Note: the PDK is modified. The flow below ran on ASAP7 with modified .lib files, in which the cells' delays, pin capacitances and power were randomly rescaled. The results are therefore not those of the original ASAP7. The other PDK files (.lef, .gds, wire RC) are unchanged.

<file path="config.mk">
export PLATFORM = asap7
export DESIGN_NAME = decoder_nx2n_scan
export DESIGN_NICKNAME = d
export VERILOG_FILES = /design/src/rtl/decoder_nx2n_scan.sv
export SDC_FILE = /design/constraint.sdc
export NUM_CORES = 1
export LEC_CHECK = 0
export ABC_AREA = 1
export BUFFER_PORTS_ARGS = -buffer_cell BUFx2_ASAP7_75t_R
export CORE_ASPECT_RATIO = 0.9
export CORE_MARGIN = 1
export CORE_UTILIZATION = 45
export CORNER = TC
export CTS_BUF_LIST = BUFx4_ASAP7_75t_R BUFx8_ASAP7_75t_R
export DETAILED_ROUTE_END_ITERATION = 8
export PLACE_DENSITY = 0.63
export SYNTH_ARGS = -nofsm -noshare
export SYNTH_HDL_FRONTEND = slang
export SYNTH_SLANG_ARGS = --single-unit
export TC_NLDM_LIB_FILES = /design/modified/asap7sc7p5t_AO_RVT_TT_nldm_211120.lib /design/modified/asap7sc7p5t_INVBUF_RVT_TT_nldm_220122.lib /design/modified/asap7sc7p5t_OA_RVT_TT_nldm_211120.lib /design/modified/asap7sc7p5t_SIMPLE_RVT_TT_nldm_211120.lib /design/modified/asap7sc7p5t_SEQ_RVT_TT_nldm_220123.lib
</file>
<file path="constraint.sdc">
# times in ps, capacitances in fF
create_clock -name clk -period 190 [get_ports clk]
set_input_delay 28.5 -clock clk [delete_from_list [all_inputs] [get_ports clk]]
set_output_delay 28.5 -clock clk [all_outputs]
set_load 0.5 [all_outputs]
</file>
<file path="src/rtl/decoder_nx2n_scan.sv">
// decoder_nx2n_scan: N-to-2^N one-hot decoder with registered output.
// Direct mode holds a loaded code; scan mode walks the one-hot output through
// every line, holding each line for dwell+1 cycles.
//
// state  | meaning
// IDLE   | outputs inactive, waiting for an enabled load
// DIRECT | holding the loaded code on data_out
// SCAN   | stepping index every dwell+1 cycles, wrapping modulo 2**N_IN
module decoder_nx2n_scan #(
    parameter int N_IN    = 3,
    parameter int DWELL_W = 4
) (
    input  logic                 clk,
    input  logic                 rst,
    input  logic                 en,
    input  logic                 load,
    input  logic                 mode,
    input  logic [N_IN-1:0]      data_in,
    input  logic [DWELL_W-1:0]   dwell,
    output logic [2**N_IN-1:0]   data_out,
    output logic [N_IN-1:0]      index,
    output logic                 wrap
);

    localparam int W = 2**N_IN;

    typedef enum logic [1:0] {
        IDLE   = 2'd0,
        DIRECT = 2'd1,
        SCAN   = 2'd2
    } state_t;

    state_t             state;
    logic [DWELL_W-1:0] dwell_q;
    logic [DWELL_W-1:0] dwell_cnt;
    logic [N_IN-1:0]    index_nxt;
    logic               dwell_done;

    function automatic logic [W-1:0] onehot(input logic [N_IN-1:0] code);
        return W'(1) << code;
    endfunction

    assign index_nxt  = index + N_IN'(1);
    assign dwell_done = (dwell_cnt == dwell_q);

    // Mode FSM, dwell timer and registered decoder outputs.
    always_ff @(posedge clk or posedge rst) begin
        if (rst) begin
            state     <= IDLE;
            data_out  <= '0;
            index     <= '0;
            wrap      <= 1'b0;
            dwell_q   <= '0;
            dwell_cnt <= '0;
        end else if (!en) begin
            // index is deliberately held so software can see where it stopped
            state     <= IDLE;
            data_out  <= '0;
            wrap      <= 1'b0;
            dwell_cnt <= '0;
        end else if (load) begin
            state     <= mode ? SCAN : DIRECT;
            index     <= data_in;
            data_out  <= onehot(data_in);
            wrap      <= 1'b0;
            dwell_q   <= dwell;
            dwell_cnt <= '0;
        end else begin
            case (state)
                SCAN: begin
                    if (dwell_done) begin
                        dwell_cnt <= '0;
                        index     <= index_nxt;
                        data_out  <= onehot(index_nxt);
                        wrap      <= (index == {N_IN{1'b1}});
                    end else begin
                        dwell_cnt <= dwell_cnt + DWELL_W'(1);
                        wrap      <= 1'b0;
                    end
                end
                DIRECT: begin
                    wrap <= 1'b0;
                end
                default: begin
                    data_out <= '0;
                    wrap     <= 1'b0;
                end
            endcase
        end
    end

endmodule

</file>
<file path="asap7_excerpts/config.mk">
# From asap7/config.mk (excerpt)
# The design's config.mk overrides what is set with ?=.
export DONT_USE_CELLS          = *x1p*_ASAP7* *xp*_ASAP7*
export DONT_USE_CELLS          += SDF* ICG*
export IO_PLACER_H             ?= M4
export IO_PLACER_V             ?= M5
export PLACE_DENSITY ?= 0.60
export MIN_ROUTING_LAYER       ?= M2
export MIN_CLK_ROUTING_LAYER   ?= M4
export MAX_ROUTING_LAYER       ?= M7
</file>
<file path="asap7_excerpts/tech.lef">
# From asap7/lef/asap7_tech_1x_201209.lef (excerpt)
LAYER M1
  TYPE ROUTING ;
  DIRECTION VERTICAL ;
  PITCH 0.036 ;
  WIDTH 0.018 ;
END M1
LAYER M2
  TYPE ROUTING ;
  DIRECTION HORIZONTAL ;
  WIDTH 0.018 ;
  PITCH 0.045 0.036 ;
END M2
LAYER M3
  TYPE ROUTING ;
  DIRECTION VERTICAL ;
  PITCH 0.036 ;
  WIDTH 0.018 ;
END M3
LAYER M4
  TYPE ROUTING ;
  DIRECTION HORIZONTAL ;
  PITCH 0.048 ;
  WIDTH 0.024 ;
END M4
LAYER M5
  TYPE ROUTING ;
  DIRECTION VERTICAL ;
  PITCH 0.048 ;
  WIDTH 0.024 ;
END M5
LAYER M6
  TYPE ROUTING ;
  DIRECTION HORIZONTAL ;
  PITCH 0.064 ;
  WIDTH 0.032 ;
END M6
LAYER M7
  TYPE ROUTING ;
  DIRECTION VERTICAL ;
  PITCH 0.064 ;
  WIDTH 0.032 ;
  TYPE ROUTING ;
  DIRECTION VERTICAL ;
END M7
# From asap7/lef/asap7sc7p5t_28_R_1x_220121a.lef (excerpt)
SITE asap7sc7p5t
  CLASS CORE ;
  SIZE 0.054 BY 0.270 ;
END asap7sc7p5t
</file>
<file path="asap7_excerpts/setRC.tcl">
# From asap7/setRC.tcl (excerpt)
# Resistance in kohm and capacitance in fF, per um of wire. Final timing uses extracted values instead.
set_layer_rc -layer M2 -resistance 4.62311E-02 -capacitance 1.84542E-01
set_layer_rc -layer M3 -resistance 3.63251E-02 -capacitance 1.53955E-01
set_layer_rc -layer M4 -resistance 2.03083E-02 -capacitance 1.89434E-01
set_layer_rc -layer M5 -resistance 1.93005E-02 -capacitance 1.71593E-01
set_layer_rc -layer M6 -resistance 1.18619E-02 -capacitance 1.76146E-01
set_layer_rc -layer M7 -resistance 1.25311E-02 -capacitance 1.47030E-01
set_wire_rc -signal -resistance 3.23151E-02 -capacitance 1.73323E-01
set_wire_rc -clock -resistance 5.13971E-02 -capacitance 1.44549E-01
</file>
<file path="asap7_excerpts/modified/cells.lib">
/* Modified .lib (not the original ASAP7 values) */
/* An excerpt, not the whole library; the values are the modified ones that the flow read. Cells:
   for some kinds of gate, the type with the most instances after synthesis of the first run. It
   also covers part of the worst setup path after layout of the first run. Delay tables are given
   for some arcs of that path, cut to the rows and columns near its slews and loads. The other
   tables are samples, cut to their first index points. Units and nominal conditions, the same in
   each file, are given once. Everything else is left out. */
/* /design/modified/asap7sc7p5t_AO_RVT_TT_nldm_211120.lib (modified) */
library (asap7sc7p5t_AO_RVT_TT_nldm_211120) {
  delay_model : table_lookup;
  capacitive_load_unit (1,ff);
  leakage_power_unit : "1pW";
  time_unit : "1ps";
  voltage_unit : "1V";
  nom_voltage : 0.7;
  lu_table_template (delay_template_7x7_x1) {
    variable_1 : input_net_transition;
    variable_2 : total_output_net_capacitance;
  }
  cell (AO21x1_ASAP7_75t_R) {
    area : 0.08748;
    leakage_power () {
      value : 98.2797;
    }
    pin (Y) {
      direction : output;
      function : "(A1 * A2) + (B)";
      timing () {
        related_pin : "A1";
        timing_sense : positive_unate;
        timing_type : combinational;
        cell_rise (delay_template_7x7_x1) {
          index_1 ("5, 10");
          index_2 ("0.72, 1.44, 2.88");
          values ( \
            "11.6117, 13.8907, 18.032", \
            "12.3832, 14.6612, 18.7987" \
          );
        }
      }
    }
    pin (A1) {
      direction : input;
      capacitance : 0.594947;
      rise_capacitance : 0.594947;
      fall_capacitance : 0.585803;
    }
    pin (A2) {
      direction : input;
      capacitance : 0.609921;
      rise_capacitance : 0.609921;
      fall_capacitance : 0.609483;
    }
    pin (B) {
      direction : input;
      capacitance : 0.610689;
      rise_capacitance : 0.604026;
      fall_capacitance : 0.610689;
    }
  }
}
/* /design/modified/asap7sc7p5t_INVBUF_RVT_TT_nldm_220122.lib (modified) */
library (asap7sc7p5t_INVBUF_RVT_TT_nldm_211120) {
  lu_table_template (delay_template_7x7_x1) {
    variable_1 : input_net_transition;
    variable_2 : total_output_net_capacitance;
  }
  cell (BUFx2_ASAP7_75t_R) {
    area : 0.0729;
    leakage_power () {
      value : 129.605;
    }
    pin (Y) {
      direction : output;
      function : "A";
      timing () {
        related_pin : "A";
        timing_sense : positive_unate;
        timing_type : combinational;
        cell_rise (delay_template_7x7_x1) {
          index_1 ("40, 80");
          index_2 ("1.44, 2.88");
          values ( \
            "22.9322, 25.7632", \
            "29.0297, 31.945" \
          );
        }
      }
    }
    pin (A) {
      direction : input;
      capacitance : 0.646478;
      rise_capacitance : 0.646478;
      fall_capacitance : 0.646418;
    }
  }
  cell (INVx1_ASAP7_75t_R) {
    area : 0.04374;
    leakage_power () {
      value : 39.9039;
    }
    pin (Y) {
      direction : output;
      function : "!A";
      timing () {
        related_pin : "A";
        timing_sense : negative_unate;
        timing_type : combinational;
        cell_rise (delay_template_7x7_x1) {
          index_1 ("20, 40, 80");
          index_2 ("5.76, 11.52, 23.04");
          values ( \
            "23.3694, 39.6301, 72.3643", \
            "28.7726, 45.0094, 77.6146", \
            "39.1101, 56.1263, 88.5816" \
          );
        }
      }
    }
    pin (A) {
      direction : input;
      capacitance : 0.576533;
      rise_capacitance : 0.576533;
      fall_capacitance : 0.576272;
    }
  }
}
/* /design/modified/asap7sc7p5t_OA_RVT_TT_nldm_211120.lib (modified) */
library (asap7sc7p5t_OA_RVT_TT_nldm_211120) {
  lu_table_template (delay_template_7x7_x1) {
    variable_1 : input_net_transition;
    variable_2 : total_output_net_capacitance;
  }
  power_lut_template (power_template_7x7_x1) {
    variable_1 : input_transition_time;
    variable_2 : total_output_net_capacitance;
  }
  cell (OAI21x1_ASAP7_75t_R) {
    area : 0.11664;
    leakage_power () {
      value : 128.878;
    }
    pin (Y) {
      direction : output;
      function : "(!A1 * !A2) + (!B)";
      timing () {
        related_pin : "A1";
        timing_sense : negative_unate;
        timing_type : combinational;
        cell_rise (delay_template_7x7_x1) {
          index_1 ("5, 10, 20");
          index_2 ("0.72, 1.44, 2.88");
          values ( \
            "5.26912, 6.72251, 9.60697", \
            "6.04279, 7.51077, 10.4134", \
            "7.64755, 9.19173, 12.1045" \
          );
        }
      }
      internal_power () {
        related_pin : "B";
        when : "(!A1 * A2)";
        rise_power (power_template_7x7_x1) {
          index_1 ("5, 10, 20");
          index_2 ("0.72, 1.44");
          values ( \
            "0.183609, 0.185581", \
            "0.17826, 0.181832", \
            "0.175936, 0.17698" \
          );
        }
      }
    }
    pin (A1) {
      direction : input;
      capacitance : 1.21252;
      rise_capacitance : 1.21252;
      fall_capacitance : 1.19578;
    }
    pin (A2) {
      direction : input;
      capacitance : 1.03822;
      rise_capacitance : 1.03822;
      fall_capacitance : 1.03814;
    }
    pin (B) {
      direction : input;
      capacitance : 1.36325;
      rise_capacitance : 1.36092;
      fall_capacitance : 1.36325;
    }
  }
}
/* /design/modified/asap7sc7p5t_SIMPLE_RVT_TT_nldm_211120.lib (modified) */
library (asap7sc7p5t_SIMPLE_RVT_TT_nldm_211120) {
  lu_table_template (delay_template_7x7_x1) {
    variable_1 : input_net_transition;
    variable_2 : total_output_net_capacitance;
  }
  power_lut_template (power_template_7x7_x1) {
    variable_1 : input_transition_time;
    variable_2 : total_output_net_capacitance;
  }
  cell (AND2x2_ASAP7_75t_R) {
    area : 0.08748;
    leakage_power () {
      value : 160.271;
    }
    pin (Y) {
      direction : output;
      function : "(A * B)";
      timing () {
        related_pin : "A";
        timing_sense : positive_unate;
        timing_type : combinational;
        cell_rise (delay_template_7x7_x1) {
          index_1 ("5, 10");
          index_2 ("1.44, 2.88");
          values ( \
            "11.773, 13.9439", \
            "12.5068, 14.6712" \
          );
        }
      }
    }
    pin (A) {
      direction : input;
      capacitance : 0.63799;
      rise_capacitance : 0.63799;
      fall_capacitance : 0.620536;
    }
    pin (B) {
      direction : input;
      capacitance : 0.694745;
      rise_capacitance : 0.694353;
      fall_capacitance : 0.694745;
    }
  }
  cell (NAND2x1_ASAP7_75t_R) {
    area : 0.08748;
    leakage_power () {
      value : 104.008;
    }
    pin (Y) {
      direction : output;
      function : "(!A) + (!B)";
      timing () {
        related_pin : "A";
        timing_sense : negative_unate;
        timing_type : combinational;
        cell_rise (delay_template_7x7_x1) {
          index_1 ("5, 10, 20");
          index_2 ("0.72, 1.44, 2.88");
          values ( \
            "5.81118, 7.47113, 10.7088", \
            "6.7718, 8.48624, 11.7131", \
            "8.82039, 10.5025, 13.7693" \
          );
        }
      }
      internal_power () {
        related_pin : "B";
        rise_power (power_template_7x7_x1) {
          index_1 ("5, 10");
          index_2 ("0.72, 1.44, 2.88");
          values ( \
            "0.0969475, 0.100804, 0.103928", \
            "0.0931335, 0.096155, 0.09965" \
          );
        }
      }
    }
    pin (A) {
      direction : input;
      capacitance : 1.14861;
      rise_capacitance : 1.14861;
      fall_capacitance : 1.10661;
    }
    pin (B) {
      direction : input;
      capacitance : 1.14878;
      rise_capacitance : 1.14706;
      fall_capacitance : 1.14878;
    }
  }
  cell (NOR2x1_ASAP7_75t_R) {
    area : 0.08748;
    leakage_power () {
      value : 62.3677;
    }
    pin (Y) {
      direction : output;
      function : "(!A * !B)";
      timing () {
        related_pin : "A";
        timing_sense : negative_unate;
        timing_type : combinational;
        cell_rise (delay_template_7x7_x1) {
          index_1 ("5, 10");
          index_2 ("0.72, 1.44, 2.88");
          values ( \
            "8.45149, 11.0064, 16.0395", \
            "9.82071, 12.3957, 17.455" \
          );
        }
      }
    }
    pin (A) {
      direction : input;
      capacitance : 1.0314;
      rise_capacitance : 0.992655;
      fall_capacitance : 1.0314;
    }
    pin (B) {
      direction : input;
      capacitance : 1.0477;
      rise_capacitance : 1.0477;
      fall_capacitance : 1.04515;
    }
  }
  cell (TIEHIx1_ASAP7_75t_R) {
    area : 0.04374;
    leakage_power () {
      value : 0.929443;
    }
    pin (H) {
      direction : output;
      function : "1";
    }
  }
  cell (XNOR2x1_ASAP7_75t_R) {
    area : 0.17496;
    leakage_power () {
      value : 276.494;
    }
    pin (Y) {
      direction : output;
      function : "(A * B) + (!A * !B)";
      timing () {
        related_pin : "A";
        timing_sense : positive_unate;
        timing_type : combinational;
        when : "B";
        cell_rise (delay_template_7x7_x1) {
          index_1 ("5, 10, 20");
          index_2 ("0.72, 1.44, 2.88");
          values ( \
            "13.7234, 15.2705, 17.7391", \
            "14.7455, 16.2245, 18.7498", \
            "16.9742, 18.4458, 21.0007" \
          );
        }
      }
    }
    pin (A) {
      direction : input;
      capacitance : 1.67152;
      rise_capacitance : 1.635;
      fall_capacitance : 1.67152;
    }
    pin (B) {
      direction : input;
      capacitance : 1.66799;
      rise_capacitance : 1.65598;
      fall_capacitance : 1.66799;
    }
  }
}
/* /design/modified/asap7sc7p5t_SEQ_RVT_TT_nldm_220123.lib (modified) */
library (asap7sc7p5t_SEQ_RVT_TT_nldm_220123) {
  lu_table_template (delay_template_7x7) {
    variable_1 : input_net_transition;
    variable_2 : total_output_net_capacitance;
  }
  power_lut_template (passive_power_template_7x1) {
    variable_1 : input_transition_time;
  }
  cell (DFFASRHQNx1_ASAP7_75t_R) {
    area : 0.37908;
    leakage_power () {
      value : 204.874;
    }
    pin (QN) {
      direction : output;
      function : "IQN";
      timing () {
        related_pin : "CLK";
        timing_sense : non_unate;
        timing_type : rising_edge;
        cell_fall (delay_template_7x7) {
          index_1 ("10, 20, 40");
          index_2 ("2.88, 5.76");
          values ( \
            "37.92, 45.306", \
            "39.7684, 47.1557", \
            "42.8856, 50.2752" \
          );
        }
      }
    }
    pin (CLK) {
      direction : input;
      capacitance : 0.518447;
      rise_capacitance : 0.518447;
      fall_capacitance : 0.516428;
      internal_power () {
        when : "(!D * !RESETN * !SETN * !QN)";
        rise_power (passive_power_template_7x1) {
          index_1 ("5, 10");
          values ( \
            "0.133507, 0.132054" \
          );
        }
      }
    }
    pin (D) {
      direction : input;
      capacitance : 0.62908;
      rise_capacitance : 0.62908;
      fall_capacitance : 0.625806;
    }
    pin (RESETN) {
      direction : input;
      capacitance : 0.828565;
      rise_capacitance : 0.828565;
      fall_capacitance : 0.825803;
    }
    pin (SETN) {
      direction : input;
      capacitance : 1.20898;
      rise_capacitance : 1.20651;
      fall_capacitance : 1.20898;
    }
    ff (IQN,IQNN) {
      clear : "!SETN";
      clocked_on : "CLK";
      next_state : "!D";
      preset : "!RESETN";
    }
  }
}
</file>
Results with the modified .lib:
The excerpt's cells in the synthesized netlist of the first run
Instances and area: NAND2x1 (count 30, total area 2.624 µm²); INVx1 (count 25, total area 1.094 µm²); DFFASRHQNx1 (count 22, total area 8.340 µm²); OAI21x1 (count 16, total area 1.866 µm²); AO21x1 (count 9, total area 0.787 µm²); NOR2x1 (count 9, total area 0.787 µm²); AND2x2 (count 8, total area 0.700 µm²); XNOR2x1 (count 4, total area 0.700 µm²); BUFx2 (count 2, total area 0.146 µm²); TIEHIx1 (count 1, total area 0.044 µm²); types not in the excerpt (13) (count 31, total area 3.980 µm²); all cells (count 157, total area 21.068 µm²).

Slew, load and delay along the final worst setup path of the first run
Loads are pin plus wire capacitance. Wire resistance can move a delay away from a plain table lookup.

Path type: register -> output. Launch clock arrival: 45.0 ps.

Arcs: DFFASRHQNx1 (timing arc CLK to QN, edges rise to fall, wire delay to the input 0.0 ps, slew at the input 22.8 ps, fanout 5, load 4.33 fF, arc delay 43.7 ps); INVx1 (timing arc A to Y, edges fall to rise, wire delay to the input 0.3 ps, slew at the input 27.5 ps, fanout 6, load 6.77 fF, arc delay 27.9 ps); BUFx2 (timing arc A to Y, edges rise to rise, wire delay to the input 0.9 ps, slew at the input 47.5 ps, fanout 1, load 0.69 fF, arc delay 22.6 ps).

Data arrival time: 140.4 ps. Required time: 161.5 ps. Setup slack: 21.1 ps.

Results with the modified .lib:
==> flow_metrics.tcl, run 1 <==
set metrics [dict create \
    status "finished, final reports clean" \
    yosysSeqAreaShare_pct 39.6 \
    cts_resized 0 \
    cp_max_fo 6 \
    hold_slack_ps 2.14 \
    worstHoldPathType "in2reg" \
    root_buffer "BUFx4" \
    final.period_utilization_pct 88.9 \
    syn_inst 157 \
    power.density_nw_per_um2 10900 \
    use_m4_pct 1.80 \
    yosys.area.top_type "DFFASRHQNx1" \
    clk_pin_slew_ps 24 \
    fin_crit_ps 169 \
    use_m3_pct 12.0 \
    routed_wl_um 366 \
    multi_input_area_um2 11.0 \
    clock_path_buffers 2 \
    dieArea_um2 78.2 \
    synth_ff_type "DFFASRHQNx1" \
    hold_depth 2 \
    final_common_cell "NAND2x1" \
    yosysTopAreaCellShare_pct 39.6 \
    clk_latency_ps 46 \
    place.gp.congestion 0.518 \
    via_per_inst 5.54 \
    grt_pass1_vias 1375 \
    ff2ff_path_depth 7 \
    ys_ff_latch 22 \
    drv_slew 0 \
    final-setup-viol-count 0 \
    hold_viol 0 \
    drt-pass1-iter-count 2 \
    avgSynthCellArea_um2 0.134 \
    arrival_ps 140 \
    cts_made_buffers 3 \
    cp.required_ps 162 \
    grtUsageTotal_pct 6.14 \
    crit_type "reg2out" \
    synth-async-reset-ratio_pct 100 \
    drc 0 \
    diodes 0 \
    cts_tree "built" \
    cap_violations 0 \
    timing.setup.tns_ps 0 \
    drive_above_1_share_pct 24.3 \
    nNetsFinal 219 \
    die_w_um 9.21 \
    fp.dieH_um 8.49 \
    grt.busiest_layer "M2" \
    area_growth_pct 20.1 \
    register_area_um2 8.34 \
    htree_levels 1 \
    wl_per_cell_um 1.45 \
    use_m2_pct 13.7 \
    power_uw 277 \
    grt_max_degree 23 \
    syn-cell-area_um2 21.1 \
    fp-row-count 23 \
    io_buffers 23 \
    ios 24 \
    fin_area_um2 25.3 \
    yosysWarnings 1 \
    p_leak_nw 15.7 \
    rsz0062_at_grt "false" \
    slew_headroom_pct 53.7 \
    ant_nets 0 \
    cts_setup_buffers 0 \
    instances_no_fill 252 \
    initial_core_util_pct 47.2 \
    skew_ps 2.85 \
    cp-start-kind "flop" \
    place_area_um2 24.6 \
    max_freq_ghz 5.92 \
    worst_slew_pin_slew_ps 148 \
    synth_area_leaders "DFFASRHQNx1, NAND2x1, OAI21x1" \
    num_vias 1395 \
    cp-end-kind "primary output" \
    grt_remaining_overflow 0 \
    grt_pass1_wl_um 607 \
    ir_drop_mv 4.24 \
    nFillCells 264 \
    clkSinkCount 22 \
    hpwl_um 292 \
    core_area_um2 44.6 \
    mostFrequentLayoutCells "NAND2x1, BUFx2, INVx1, DFFASRHQNx1, TIEHIx1" \
    drtIter0Drc 12 \
    synthDistinctLibCells 23 \
    dp_cells 244 \
]
[cells by family (layout without fill, tap and decap cells)]
logic type / count (synthesis) / in the layout / share of synthesized area (%)
simple gates: 61 / 61 / 28.0
compound gates: 39 / 39 / 20.7
buf+inv: 30 / 58 / 8.17
flops: 22 / 22 / 39.6
xor+xnor: 4 / 4 / 3.32
other cells: 1 / 22 / 0.208
[final timing paths]
kind,slack [ps],end,start
setup / recovery,21,index[0],index[0]$_DFFE_PP0P_
hold / removal,2,state[1]$_DFFE_PP0P_,mode
setup reg to reg,44,data_out[1]$_DFFE_PP0P_,dwell_cnt[1]$_DFFE_PP0P_
hold reg to reg,38,data_out[7]$_DFFE_PP0P_,data_out[7]$_DFFE_PP0P_
max in group asynchronous,139,index[1]$_DFFE_PP0P_,rst
min in group asynchronous,28,data_out[4]$_DFFE_PP0P_,rst
[metrics by stage]
stage / setup WS [ps] / utilization (%)
finish: 21.1 / 56.8
global route: 15.3 / 56.8
CTS: 20.6 / 56.8
detailed placement: 39.0 / 55.2
global placement: 41.9 / 55.2
floorplan: 43.6 / -
[power by group]
group	switching [mW]	internal, mW	leakage (nW)	total [mW]
combinational	0.0956	0.0343	12.9	0.130
sequential	0.0194	0.0574	2.41	0.0768
clock	0.0499	0.0201	0.420	0.0700
total	0.165	0.112	15.7	0.277
[Yosys cell counts, types with 2 or more instances]
master,number
NAND2x1,30
NAND3x1,7
OAI21x1,16
AO22x1,2
DFFASRHQNx1,22
NOR2x1,9
BUFx2,2
OA21x2,7
XNOR2x1,4
AND2x2,8
INVx1,25
AO21x1,9
AND3x1,6
[layout make-up]
class                      count  area share (%)
multi-input combinational    104            43.3
clock buffer                   3            1.21
sequential                    22            32.9
tie                           22            3.80
timing repair buffer          28            8.35
inverter                      26            4.72
tap                           46            5.30
clock inverter                 1           0.346
[sequential cells by signal, summed over array words and instances (netlist names)]
register,flops
dwell_q,4
data_out,8
state,2
wrap,1
dwell_cnt,4
index,3
[worst max-delay path, stage by stage, from the launching register on]
cell and delay, ps:
DFFASRHQNx1 44, INVx1 28, BUFx2 23
[layer usage]
metal / share of wire [%] / routed length (µm) / up-vias
M2: 42 / 154 / 756
M7: 0 / 0 / -
M1: - / - / 568
M3: 48 / 174 / 58
M5: 3.6 / 13 / 0
M6: 0 / 0 / 0
M4: 6.6 / 24 / 13
[timing repair]
action	in CTS	in global routing
endpoints found under the setup margin	0	0
endpoints found under the hold margin	4	0
hold buffers	4	0
No activity file was read; power rests on OpenSTA's default activity.
==> inputs of run 2 (changes only) <==
--- a/config.mk
+++ b/config.mk
@@ -13,7 +13,7 @@
 export CORNER = TC
 export CTS_BUF_LIST = BUFx4_ASAP7_75t_R BUFx8_ASAP7_75t_R
 export DETAILED_ROUTE_END_ITERATION = 8
-export PLACE_DENSITY = 0.63
+export PLACE_DENSITY = 0.74
 export SYNTH_ARGS = -nofsm -noshare
 export SYNTH_HDL_FRONTEND = slang
 export SYNTH_SLANG_ARGS = --single-unit
Results with the modified .lib:
==> run 2 against run 1 <==
Global-route usage fell by 0.60 points. Largest power group unchanged. Critical endpoint unchanged. Critical path type unchanged. Hold slack improved by 0.61 ps. Largest cell class unchanged. Cell area did not move. Non-clock buffer count did not move. First-iteration DRC count rose to 4.1 times the previous value. Count of clock-buffer cells in the layout did not move. Combinational power barely moved. Flip-flop and latch count did not move. Register-to-register slack improved by 2 ps.
==> flow_metrics.tcl, run 2 (synthesized netlist as in run 1, its figures left out) <==
set metrics [dict create \
    cp-start-kind "flop" \
    largest_register "data_out" \
    htree_levels 1 \
    fin_crit_ps 169 \
    diodes 0 \
    final-setup-viol-count 0 \
    max_freq_ghz 5.92 \
    drv_slew 0 \
    cp-end-kind "primary output" \
    place_ws_ps 40.4 \
    final_common_cell "NAND2x1" \
    regToRegEndpoint "data_out[3]$_DFFE_PP0P_" \
    hold_depth 2 \
    drt-pass1-iter-count 2 \
    timing.setup.tns_ps 0 \
    hold_viol 0 \
    final.period_utilization_pct 88.9 \
    crit_type "reg2out" \
    power_uw 273 \
    fp.dieH_um 8.49 \
    r2r_slack_ps 46 \
    cp.required_ps 162 \
    drtIter0Drc 49 \
    cp_max_fo 6 \
    ant_nets 0 \
    core_area_um2 44.6 \
    top_regs "data_out (8), dwell_cnt (4), dwell_q (4)" \
    worst_slew_pin_slew_ps 144 \
    arrival_ps 140 \
    cts_setup_buffers 0 \
    clk_pin_slew_ps 23 \
    drc 0 \
    grt_remaining_overflow 0 \
    skew_ps 2.83 \
    status "finished, final reports clean" \
    via_per_inst 5.59 \
    cap_violations 0 \
    dieArea_um2 78.2 \
    largest_reg_flops 8 \
    ff2ff_path_depth 7 \
    cts_made_buffers 3 \
    grt_pass1_wl_um 558 \
    grtUsageTotal_pct 5.54 \
    r2r_start "dwell_q[3]$_DFFE_PP0P_" \
    power.density_nw_per_um2 10800 \
    die_w_um 9.21 \
    cts_tree "built" \
    slew_headroom_pct 55.1 \
    wl_per_cell_um 1.31 \
    cts_resized 0 \
    nNetsFinal 219 \
    ios 24 \
    layout_setup_ws_ps 21.0 \
    clock_path_buffers 2 \
    initial_core_util_pct 47.2 \
    rsz0062_at_grt "false" \
    hpwl_um 265 \
    holdCritStartpoint "mode" \
    place.gp.congestion 0.488 \
    area_growth_pct 20.1 \
    clkSinkCount 22 \
    ir_drop_mv 5.26 \
    holdPathEnd "state[1]$_DFFE_PP0P_" \
    worstHoldPathType "in2reg" \
    root_buffer "BUFx4" \
    fp-row-count 23 \
    clk_latency_ps 45 \
    grt_pass1_vias 1286 \
    io_buffers 23 \
    mostFrequentLayoutCells "NAND2x1, BUFx2, INVx1, DFFASRHQNx1, TIEHIx1" \
    drive_above_1_share_pct 24.3 \
    p_leak_nw 15.7 \
    grt_max_degree 23 \
    routed_wl_um 331 \
    num_vias 1409 \
    holdBufCountCts 0 \
]
==> run 2: worst max path at each step <==
stage                                      start                       to  slack, ps  depth (start not counted)
after floorplan           dwell_q[3]$_DFFE_PP0P_  data_out[2]$_DFFE_PP0P_         44                          7
after global placement                      load  data_out[3]$_DFFE_PP0P_         42                          8
after detailed placement                    load  data_out[3]$_DFFE_PP0P_         40                          8
after CTS                   index[0]$_DFFE_PP0P_                 index[0]         21                          2
after global routing        index[0]$_DFFE_PP0P_                 index[0]         17                          2
final                       index[0]$_DFFE_PP0P_                 index[0]         21                          2
==> run 2: metal layers <==
metal | vias to the layer above | track usage, % | wire (µm)
M1 | 568 | - | -
M2 | 748 | 13.6 | 147
M3 | 79 | 9.72 | 139
M4 | 14 | 1.75 | 30
M5 | 0 | 2.12 | 13
M6 | 0 | 0 | 0
M7 | - | 0 | 0
==> run 2: final cells by class <==
cell class	instances	area (µm²)
timing repair buffer	28	2.11
fill	257	19.3
clock buffer	3	0.306
tap	46	1.34
tie	22	0.962
sequential	22	8.34
multi-input combinational	104	11.0
clock inverter	1	0.0875
inverter	26	1.20
==> run 2: report_power, final <==
| group | leakage (nW) | internal (mW) | switching, mW |
|---|---|---|---|
| combinational | 12.9 | 0.0343 | 0.0932 |
| clock | 0.420 | 0.0201 | 0.0483 |
| sequential | 2.41 | 0.0574 | 0.0193 |
==> run 2: critical path: stages, from the launching register on <==
cell	delay, ps
DFFASRHQNx1	44
INVx1	28
BUFx2	23
==> run 2: per-stage QoR <==
stage               cells  hold WS [ps]  cell area [µm²]  utilization (%)
floorplan             178          35.3             22.0                -
detailed placement    244          38.8             24.6             55.2
global placement      244          38.4             24.6             55.2
finish                252          2.75             25.3             56.8
CTS                   248         0.292             25.0             56.1
global route          252          2.11             25.3             56.8
==> inputs of run 3 (changes only) <==
--- a/config.mk
+++ b/config.mk
@@ -9,11 +9,11 @@
 export BUFFER_PORTS_ARGS = -buffer_cell BUFx2_ASAP7_75t_R
 export CORE_ASPECT_RATIO = 0.9
 export CORE_MARGIN = 1
-export CORE_UTILIZATION = 45
+export CORE_UTILIZATION = 53
 export CORNER = TC
 export CTS_BUF_LIST = BUFx4_ASAP7_75t_R BUFx8_ASAP7_75t_R
 export DETAILED_ROUTE_END_ITERATION = 8
-export PLACE_DENSITY = 0.74
+export PLACE_DENSITY = 0.86
 export SYNTH_ARGS = -nofsm -noshare
 export SYNTH_HDL_FRONTEND = slang
 export SYNTH_SLANG_ARGS = --single-unit
==> constraint.sdc (replaced) <==
# times in ps, capacitances in fF
create_clock -name clk -period 150 [get_ports clk]
set_input_delay 22.5 -clock clk [delete_from_list [all_inputs] [get_ports clk]]
set_output_delay 22.5 -clock clk [all_outputs]
set_load 0.5 [all_outputs]
Results with the modified .lib:
==> run 3 against run 2 <==
Combinational power grew 40%. Count of clock-buffer cells in the layout up 1. Die area decreased by 12%. First-iteration DRC count decreased by 12%. Final cell count increased by 1.2%. Highest routed layer unchanged. Register-to-register slack got worse by 39 ps. Critical path type is now reg2reg. Non-clock buffer count increased by 7. Cell area grew 2.5%. Total power rose by 34%. Wire length increased by 2.1%. Largest cell class unchanged.
==> flow_metrics.tcl, run 3 (synthesized netlist as in run 1, its figures left out) <==
set metrics [dict create \
    hold_depth 3 \
    fp.dieH_um 7.98 \
    skew_ps 2.10 \
    die_w_um 8.65 \
    cp-end-kind "flop" \
    critPathMostFrequentCell "OAI21x1" \
    ios 24 \
    fp-row-count 21 \
    grt_remaining_overflow 0 \
    r2r_start "dwell_cnt[1]$_DFFE_PP0P_" \
    clkSinkCount 22 \
    cp.depth 7 \
    initial_core_util_pct 56.4 \
    hpwl_um 276 \
    cp-start-kind "flop" \
    startpoint "dwell_cnt[1]$_DFFE_PP0P_" \
    core_area_um2 37.4 \
    power.density_nw_per_um2 14100 \
    holdPathEnd "data_out[7]$_DFFE_PP0P_" \
    path_buf_inv 1 \
    path_delay_family "flip-flops" \
    r2r_slack_ps 7 \
    crit_type "reg2reg" \
    grt_pass1_wl_um 600 \
    clock_path_buffers 2 \
    p_leak_nw 16.7 \
    slowest_delay_ps 41 \
    arrival_ps 178 \
    mostFrequentLayoutCells "NAND2x1, BUFx2, INVx1, DFFASRHQNx1, TIEHIx1" \
    power_uw 366 \
    timing.setup.tns_ps 0 \
    nNetsFinal 226 \
    hold_viol 0 \
    crit_chain "XNOR2x1 > NAND2x1 > OAI21x1 > OAI21x1 > BUFx6f > NAND2x1 > OAI21x1" \
    drc 0 \
    drt-pass1-iter-count 3 \
    holdCritStartpoint "en" \
    max_freq_ghz 6.98 \
    top_regs "data_out (8), dwell_cnt (4), dwell_q (4)" \
    ant_nets 0 \
    largest_register "data_out" \
    cts_tree "built" \
    worstHoldPathType "in2reg" \
    regToRegEndpoint "data_out[2]$_DFFE_PP0P_" \
    via_per_inst 5.69 \
    ff2ff_path_depth 7 \
    final_common_cell "NAND2x1" \
    ir_drop_mv 4.72 \
    place.gp.congestion 0.498 \
    cp_max_fo 16 \
    crit_slowest_cell "DFFASRHQNx1" \
    layout_setup_ws_ps 6.71 \
    cp.required_ps 185 \
    clk_pin_slew_ps 21 \
    num_vias 1452 \
    final-setup-viol-count 0 \
    largest_reg_flops 8 \
    final.period_utilization_pct 95.5 \
    clk_latency_ps 44 \
    drtIter0Drc 43 \
    dieArea_um2 69.0 \
    use_m3_pct 12.7 \
    drv_slew 0 \
    finish.utilization_pct 69.5 \
    root_buffer "BUFx4" \
    area_growth_pct 23.2 \
    io_buffers 23 \
    grtUsageTotal_pct 6.41 \
    grt.busiest_layer "M2" \
    place_ws_ps 11.6 \
    routed_wl_um 338 \
    slew_headroom_pct 78.2 \
    diodes 0 \
    status "finished, final reports clean" \
    worst_slew_pin_slew_ps 69.7 \
    rsz0062_at_grt "false" \
    use_m2_pct 15.0 \
    cap_violations 0 \
    grt_max_degree 17 \
    hold_slack_ps 3.67 \
    use_m4_pct 1.47 \
    fin_crit_ps 143 \
    drive_above_1_share_pct 27.7 \
    wl_per_cell_um 1.33 \
    cts_made_buffers 3 \
    grt_pass1_vias 1427 \
    htree_levels 1 \
]
==> run 3: changes by cell type in the layout (fill, tap and decap cells not counted) <==
cell    delta
BUFx3      +4
BUFx2      +2
INVx1      -2
BUFx8      +1
INVx4      -1
BUFx6f     +1
INVx2      +2
==> run 3: how the worst max path moves through the flow <==
stage / endpoint
4_1_cts: index[1]
6_report: data_out[2]$_DFFE_PP0P_
5_1_grt: data_out[3]$_DFFE_PP0P_
2_1_floorplan: data_out[2]$_DFFE_PP0P_
3_3_place_gp: data_out[2]$_DFFE_PP0P_
3_5_place_dp: data_out[2]$_DFFE_PP0P_
==> run 3: repair_timing <==
item	4_1_cts	5_1_grt
setup endpoints to repair	2	1
hold endpoints to repair	13	0
pin swaps	0	0
resized for setup	2	0
hold buffers	6	0
setup buffers	0	2
==> run 3: cell type report <==
cell class | instances | area (µm²)
inverter | 26 | 1.22
fill | 220 | 11.4
multi-input combinational | 104 | 11.0
timing repair buffer | 35 | 2.76
tie | 22 | 0.962
clock buffer | 4 | 0.481
sequential | 22 | 8.34
tap | 42 | 1.22
==> run 3: stage by stage <==
step           std cells  cell area (µm²)
4_1_cts              253             25.8
6_report             255             26.0
5_1_grt              255             26.0
3_3_place_gp         243             24.8
3_5_place_dp         243             24.8
2_1_floorplan        178             22.0
==> run 3: where the power goes <==
group / total (mW) / switching (mW) / internal (mW)
registers: 0.0932 / 0.0205 / 0.0727
clock network: 0.0938 / 0.0574 / 0.0364
logic: 0.179 / 0.128 / 0.0511
==> run 3: worst register-to-register path, stage by stage, from the launching register on <==
cell         delay [ps]
DFFASRHQNx1          41
XNOR2x1              19
NAND2x1              12
OAI21x1              13
OAI21x1               9
BUFx6f               23
NAND2x1              12
OAI21x1               4
==> run 3: routing by layer <==
metal,up-vias,part of all wire [%],wire length [µm]
M3,78,49,166
M4,17,7.1,24
M6,0,0,0
M1,583,-,-
M2,774,39,133
M7,-,0,0
M5,0,4.1,14
